### config.mk
export PLATFORM = ihp-sg13g2
export DESIGN_NAME = status_reg
export DESIGN_NICKNAME = d
export VERILOG_FILES = /design/src/rtl/core_pkg.sv /design/src/rtl/status_reg.sv
export SDC_FILE = /design/constraint.sdc
export NUM_CORES = 1
export LEC_CHECK = 0
export BUFFER_PORTS_ARGS = -buffer_cell sg13g2_buf_2
export CORE_AREA = 20 20 83 86
export CTS_CLUSTER_DIAMETER = 30
export DETAILED_ROUTE_END_ITERATION = 16
export DIE_AREA = 0 0 103 106
export PLACE_DENSITY_LB_ADDON = 0.3
export SYNTH_ARGS = -nofsm -noshare
export SYNTH_HDL_FRONTEND = slang
export SYNTH_SLANG_ARGS = --single-unit
### constraint.sdc
create_clock -name clk -period 0.8 [get_ports clk]
set_clock_uncertainty 0.15 [all_clocks]
set_input_delay 0.08 -clock clk [delete_from_list [all_inputs] [get_ports clk]]
set_output_delay 0.08 -clock clk [all_outputs]
set_load 0.02 [all_outputs]
### src/rtl/core_pkg.sv
// core_pkg: definitions shared across the hmc-6502 core.
// Contents:
//   flag_op_t - controller encoding for the single-flag instructions
//               (SEC/CLC/SEI/CLI/SED/CLD/CLV); FLAG_NONE means no flag op.
//   P_*       - bit positions of each flag inside the processor status byte.
//   P_RESET   - status byte as seen right after reset (I set, bits 5/4 high).
package core_pkg;

  typedef enum logic [2:0] {
    FLAG_NONE = 3'd0,
    FLAG_SEC  = 3'd1,
    FLAG_CLC  = 3'd2,
    FLAG_SEI  = 3'd3,
    FLAG_CLI  = 3'd4,
    FLAG_SED  = 3'd5,
    FLAG_CLD  = 3'd6,
    FLAG_CLV  = 3'd7
  } flag_op_t;

  localparam int P_C = 0;
  localparam int P_Z = 1;
  localparam int P_I = 2;
  localparam int P_D = 3;
  localparam int P_B = 4;
  localparam int P_U = 5;
  localparam int P_V = 6;
  localparam int P_N = 7;

  localparam logic [7:0] P_RESET = 8'h34;

endpackage

### src/rtl/status_reg.sv
// status_reg: 6502 processor status register (P), downstream of the ALU.
// Holds the N, V, D, I, Z and C flags plus a delayed IRQ mask. B and bit 5
// are not stored; they are inserted when P is presented.
// Ports:
//   clk, reset             - clock; synchronous active-high reset
//   alu_zero/negative/
//     overflow/c_out       - ALU flag results for this cycle
//   upd_c/z/n/v            - capture the matching ALU flag this cycle
//   bit_mode, mem_b6       - BIT instruction: V comes from operand bit 6
//   flag_op                - flag instruction code (flag_op_t)
//   p_load, p_in           - load all flags from the data bus (PLP/RTI)
//   push_brk               - B bit inserted into p_push
//   inst_done              - instruction boundary strobe
//   p_out                  - {N,V,1,1,D,I,Z,C} for observation
//   p_push                 - {N,V,1,push_brk,D,I,Z,C} for stack writes
//   c_flag, bcd            - registered carry and decimal mode to the ALU
//   irq_mask               - I as it stood at the last instruction boundary
module status_reg
  import core_pkg::*;
#(
  parameter logic RESET_I = 1'b1
) (
  input  logic       clk,
  input  logic       reset,
  input  logic       alu_zero,
  input  logic       alu_negative,
  input  logic       alu_overflow,
  input  logic       alu_c_out,
  input  logic       upd_c,
  input  logic       upd_z,
  input  logic       upd_n,
  input  logic       upd_v,
  input  logic       bit_mode,
  input  logic       mem_b6,
  input  logic [2:0] flag_op,
  input  logic       p_load,
  input  logic [7:0] p_in,
  input  logic       push_brk,
  input  logic       inst_done,
  output logic [7:0] p_out,
  output logic [7:0] p_push,
  output logic       c_flag,
  output logic       bcd,
  output logic       irq_mask
);

  logic n_q, v_q, d_q, i_q, z_q, c_q, irqMask_q;
  logic n_d, v_d, d_d, i_d, z_d, c_d, irqMask_d;

  // Next-state selection. Assignments are ordered lowest priority first so
  // that later ones win: hold, ALU capture, flag instruction, bus load.
  // Reset is applied in the register block and overrides all of these.
  always_comb begin
    n_d = n_q;
    v_d = v_q;
    d_d = d_q;
    i_d = i_q;
    z_d = z_q;
    c_d = c_q;

    if (upd_n) n_d = alu_negative;
    if (upd_v) v_d = bit_mode ? mem_b6 : alu_overflow;
    if (upd_z) z_d = alu_zero;
    if (upd_c) c_d = alu_c_out;

    // A flag instruction only touches its own flag, so captures of the
    // other flags in the same cycle still take effect.
    case (flag_op_t'(flag_op))
      FLAG_SEC: c_d = 1'b1;
      FLAG_CLC: c_d = 1'b0;
      FLAG_SEI: i_d = 1'b1;
      FLAG_CLI: i_d = 1'b0;
      FLAG_SED: d_d = 1'b1;
      FLAG_CLD: d_d = 1'b0;
      FLAG_CLV: v_d = 1'b0;
      default:  ;
    endcase

    // Bits 5 and 4 of the bus value have no storage and are dropped.
    if (p_load) begin
      n_d = p_in[P_N];
      v_d = p_in[P_V];
      d_d = p_in[P_D];
      i_d = p_in[P_I];
      z_d = p_in[P_Z];
      c_d = p_in[P_C];
    end

    // The mask samples the pre-edge I, so CLI/SEI/PLP reach the interrupt
    // logic one instruction late, as on the NMOS part.
    irqMask_d = inst_done ? i_q : irqMask_q;
  end

  // Flag and mask registers.
  always_ff @(posedge clk) begin
    if (reset) begin
      n_q       <= P_RESET[P_N];
      v_q       <= P_RESET[P_V];
      d_q       <= P_RESET[P_D];
      i_q       <= RESET_I;
      z_q       <= P_RESET[P_Z];
      c_q       <= P_RESET[P_C];
      irqMask_q <= RESET_I;
    end else begin
      n_q       <= n_d;
      v_q       <= v_d;
      d_q       <= d_d;
      i_q       <= i_d;
      z_q       <= z_d;
      c_q       <= c_d;
      irqMask_q <= irqMask_d;
    end
  end

  // Status byte presentation: bit 5 always reads 1; B is 1 on the observed
  // value and follows push_brk on the pushed value.
  always_comb begin
    p_out      = 8'h00;
    p_out[P_N] = n_q;
    p_out[P_V] = v_q;
    p_out[P_U] = 1'b1;
    p_out[P_B] = 1'b1;
    p_out[P_D] = d_q;
    p_out[P_I] = i_q;
    p_out[P_Z] = z_q;
    p_out[P_C] = c_q;

    p_push      = p_out;
    p_push[P_B] = push_brk;
  end

  assign c_flag   = c_q;
  assign bcd      = d_q;
  assign irq_mask = irqMask_q;

endmodule
Word level (Yosys, flattened, before mapping)
Index checks and enable logic that the tools add are counted.

storage, ports and cells
  output and inout bits = 19
  bits of input ports = 26
  bits in registers = 7

operators by class
  reduce and logical (&&, ||, !) cells = 6
  mux-type cells = 15
  eq/ne operators = 7

operators by type and width
  cell                                                 count
  equality test 3 bit, second input constant           4
  2-to-1 mux 1 bit                                     12
  nonzero test 3 bit                                   3
  equality test 3 x 2 -> 1 bit, second input constant  2
  one-hot mux 1 bit (2 select lines)                   3
  nonzero test 2 bit                                   2
  nonzero test 4 bit                                   1
  equality test 3 x 1 -> 1 bit, second input constant  1

Logic depth before layout (Yosys ltp)
  depth after elaboration = 4
  mapped depth = 4
  depth with buffers taken out = 4

Worst setup path before layout
No wires, ideal clock.

  path kind = reg-to-reg
  from = reg c_flag (netlist name)
  to = reg c_q, in the netlist c_flag
  slack = -0.026 ns
  cell stages (with the launch flop) = 4
  buffers on the path = 0
  clock period less this slack = 0.826 ns
  data arrival time = 0.538 ns
  cells stage by stage = dfrbpq_1 > mux2_1 > a21oi_1 > a221oi_1

RTL lines
  what                  RTL line           text
  end signal, assigned  status_reg.sv:102  c_q <= P_RESET[P_C];
  end, declared         status_reg.sv:47   logic n_q, v_q, d_q, i_q, z_q, c_q, irqMask_q;

Worst setup path in the final report
  from = in p_in[0]
  to = reg c_q, in the netlist c_flag

between the ends
  cells in the longest elaborated chain, start to end = 1

RTL lines
  what              RTL line          text
  start, declared   status_reg.sv:37  input logic [7:0] p_in,
  2-to-1 mux 1 bit  status_reg.sv:80  if (p_load) begin

Every way passes these cells.
A chain may end at the register's enable or synchronous reset.

==> impl_metrics.sql <==
INSERT INTO impl_metrics (metric_group, metric, value, unit) VALUES
('clock_network', 'clk_root_buffer_cell', 'buf_2', ''),
('pwr', 'power.combinational.fraction', '22.8', '%'),
('pwr', 'pwr-share-clk', '19.1', '%'),
('pwr', 'power_report.internal_total', '0.666', 'mW'),
('outcome', 'violations_in_the_final_reports', 'negative hold slack', ''),
('route', 'detailroute.wirelength.metal4', '7', 'um'),
('clock_network', 'insertion_delay', '150', 'ps'),
('yosys', 'synth_warnings', '1', ''),
('sta', 'drv_fanout', '0', ''),
('route', 'drt_pre_antenna_iters', '4', ''),
('sta', 'timing.fmax', '1270', 'MHz'),
('worst_hold_path', 'type_of_the_most_critical_hold_path', 'in2reg', ''),
('worst_hold_path', 'whs_path_depth', '2', ''),
('sta', 'grt_setup_unrepaired', 'true', ''),
('yosys', 'synth-xor-area-share', '0', '%'),
('sta', 'worst_hold_slack', '-2.47', 'ps'),
('yosys', 'post_synth_and_or_nand_nor_area_fraction', '14.0', '%'),
('cells_and_area', 'final_layout_size_suffix_gt1_share', '44.1', '%'),
('grt', 'grt_use_total', '3.16', '%'),
('pwr', 'sequentialPowerShare', '58.0', '%'),
('setup_path', 'worst_ep_arrival_time', '650', 'ps'),
('outcome', 'outcome', 'complete, but fails checks', ''),
('setup_path', 'setup.worst_path.start', 'p_in[0]', ''),
('route', 'drtAntennaViolNets', '0', ''),
('sta', 'hold_violations', '1', ''),
('setup_path', 'crit_chain', 'dlygate4sd3_1, buf_2, inv_1, a221oi_1', ''),
('pwr', 'static-leakage-power', '162', 'nW'),
('grt', 'vias_in_the_first_global_route', '503', ''),
('cells_and_area', 'register_area', '347', 'um2'),
('route', 'detail_route.wl_per_cell', '23.4', 'um'),
('route', 'postRouteWirelength', '2380', 'um'),
('route', 'metal2Wirelength', '1620', 'um'),
('pwr', 'power.share.switching', '22.1', '%'),
('placement', 'place.gp.congestion', '0.526', ''),
('clock_network', 'hold_buffers', '5', ''),
('sta', 'timing.final.crit_period', '787', 'ps'),
('route', 'route.metal3.wl', '756', 'um'),
('setup_path', 'timing.critical_path.to_type', 'flip-flop', ''),
('setup_path', 'timing_worst_setup_path_type', 'in2reg', ''),
('clock_network', 'worst_setup_hold_path_clk_slew', '50', 'ps'),
('yosys', 'ys_types', '16', ''),
('placement', 'port-buffer-count', '37', ''),
('floorplanning', 'tapcell.inserted', '0', ''),
('floorplanning', 'core_region_area', '0.00377', 'mm2'),
('route', 'vias_per_cell', '4.35', ''),
('worst_hold_path', 'min_delay_worst_endpoint', 'c_flag', ''),
('clock_network', 'tritoncts_num_sinks', '7', ''),
('setup_path', 'critical-path-slowest-cell', 'dlygate4sd3_1', ''),
('placement', 'detailed_place_hpwl', '2000', 'um'),
('cells_and_area', 'layout-area-overhead-vs-synth', '48.9', '%'),
('setup_path', 'cp_slowest_stage_delay', '350', 'ps'),
('yosys', 'yosys_reg_bits', '7', ''),
('clock_network', 'h-tree-depth', '1', ''),
('yosys', 'synth.mux.area_fraction', '12.8', '%'),
('yosys', 'synth.avg_cell_area', '13.8', 'um2'),
('floorplanning', 'io_pins', '45', ''),
('cells_and_area', 'antenna-diode-count', '0', ''),
('clock_network', 'cts_tree', 'done', ''),
('cells_and_area', 'most_frequent_cells_in_the_layout', '41 x buf_2, 10 x tiehi', ''),
('pwr', 'power_switching', '0.189', 'mW'),
('yosys', 'netlist_instances', '62', ''),
('route', 'initialDrtViolationCount', '33', ''),
('sta', 'timing.max_slew.rel_slack', '96.1', '%'),
('setup_path', 'crit-reg2reg-launch', 'c_flag', ''),
('sta', 'timing_worst_slew_pin_value', '97.7', 'ps'),
('floorplanning', 'initial_utilization', '22.6', '%'),
('setup_path', 'worst-path-max-fanout', '1', ''),
('setup_path', 'worst-r2r-cell-count', '3', ''),
('grt', 'global_route.overflow_total', '0', ''),
('clock_network', 'cts_buffer_count', '3', ''),
('yosys', 'synth_comb_area_leader', 'buffers and inverters', '');
==> worst max path at each step <==
stage,endpoint
final,c_flag
after global routing,c_flag
after CTS,c_flag
after detailed placement,v_q
after global placement,v_q
after floorplan,c_flag
==> flip-flops by register name, summed over array words and instances, names as in the netlist <==
register,flops
c_flag,1
irq_mask,1
v_q,1
i_q,1
bcd,1
z_q,1
n_q,1
==> kinds of logic after synthesis <==
family          Yosys count
flops                     7
simple gates             14
compound gates           13
other cells               1
mux                       6
buf+inv                  21
==> cell usage after synthesis (all sizes together) <==
cell    instances  area (um2)
nand2           1        7.26
a22oi           2        21.7
a21oi           5        45.4
tiehi           1        7.26
nand2b          3        27.2
dfrbpq          7         343
or2             3        27.2
nor2b           3        27.2
nand3           1        9.07
o21ai           5        45.4
buf            17         125
mux2            6         109
inv             4        21.8
nor2            3        21.8
a221oi          1        14.5
==> layer usage <==
metal,track usage [%],vias to the layer above
Metal3,3.52,4
Metal2,10.1,176
Metal1,-,264
Metal5,0,-
Metal4,0.0460,0
==> cell type report <==
class | count | share of cell area, %
repair buffers | 44 | 34.1
clock inverters | 1 | 0.429
inverters | 4 | 1.71
multi-input cells | 33 | 28.6
tie cells | 10 | 5.71
flip-flops and latches | 7 | 27.3
clock buffers | 3 | 2.14
==> timing repair <==
action | in CTS | in global routing
setup buffers | 1 | 0
endpoints found under the setup margin | 1 | 5
cloned | 0 | 0
pin swaps | 0 | 1
hold endpoints to repair | 5 | 1
resized for setup | 0 | 3
==> critical path: cells and delay by family <==
| family | cells | cell delay (ps) |
|---|---|---|
| AOI/OAI and AO/OA | 1 | 130 |
| buffers and inverters | 3 | 450 |
==> stage by stage <==
step	setup WS, ps	cells	utilization, %	setup TNS, ps
2_1_floorplan	17.9	71	-	0
3_3_place_gp	7.88	92	30.2	0
3_5_place_dp	1.13	92	30.2	0
4_1_cts	5.19	102	33.4	0
5_1_grt	-22.4	102	33.7	-43.1
6_report	13.0	102	33.7	0
==> power groups by stage <==
stage	registers [mW]	clock network, mW	logic (mW)
after global placement	0.502	0	0.174
after floorplan	0.504	0	0.105
final	0.497	0.164	0.195
after global routing	0.498	0.188	0.212
after detailed placement	0.503	0	0.175
after CTS	0.496	0.171	0.194
(Power assumes the default switching activity.)
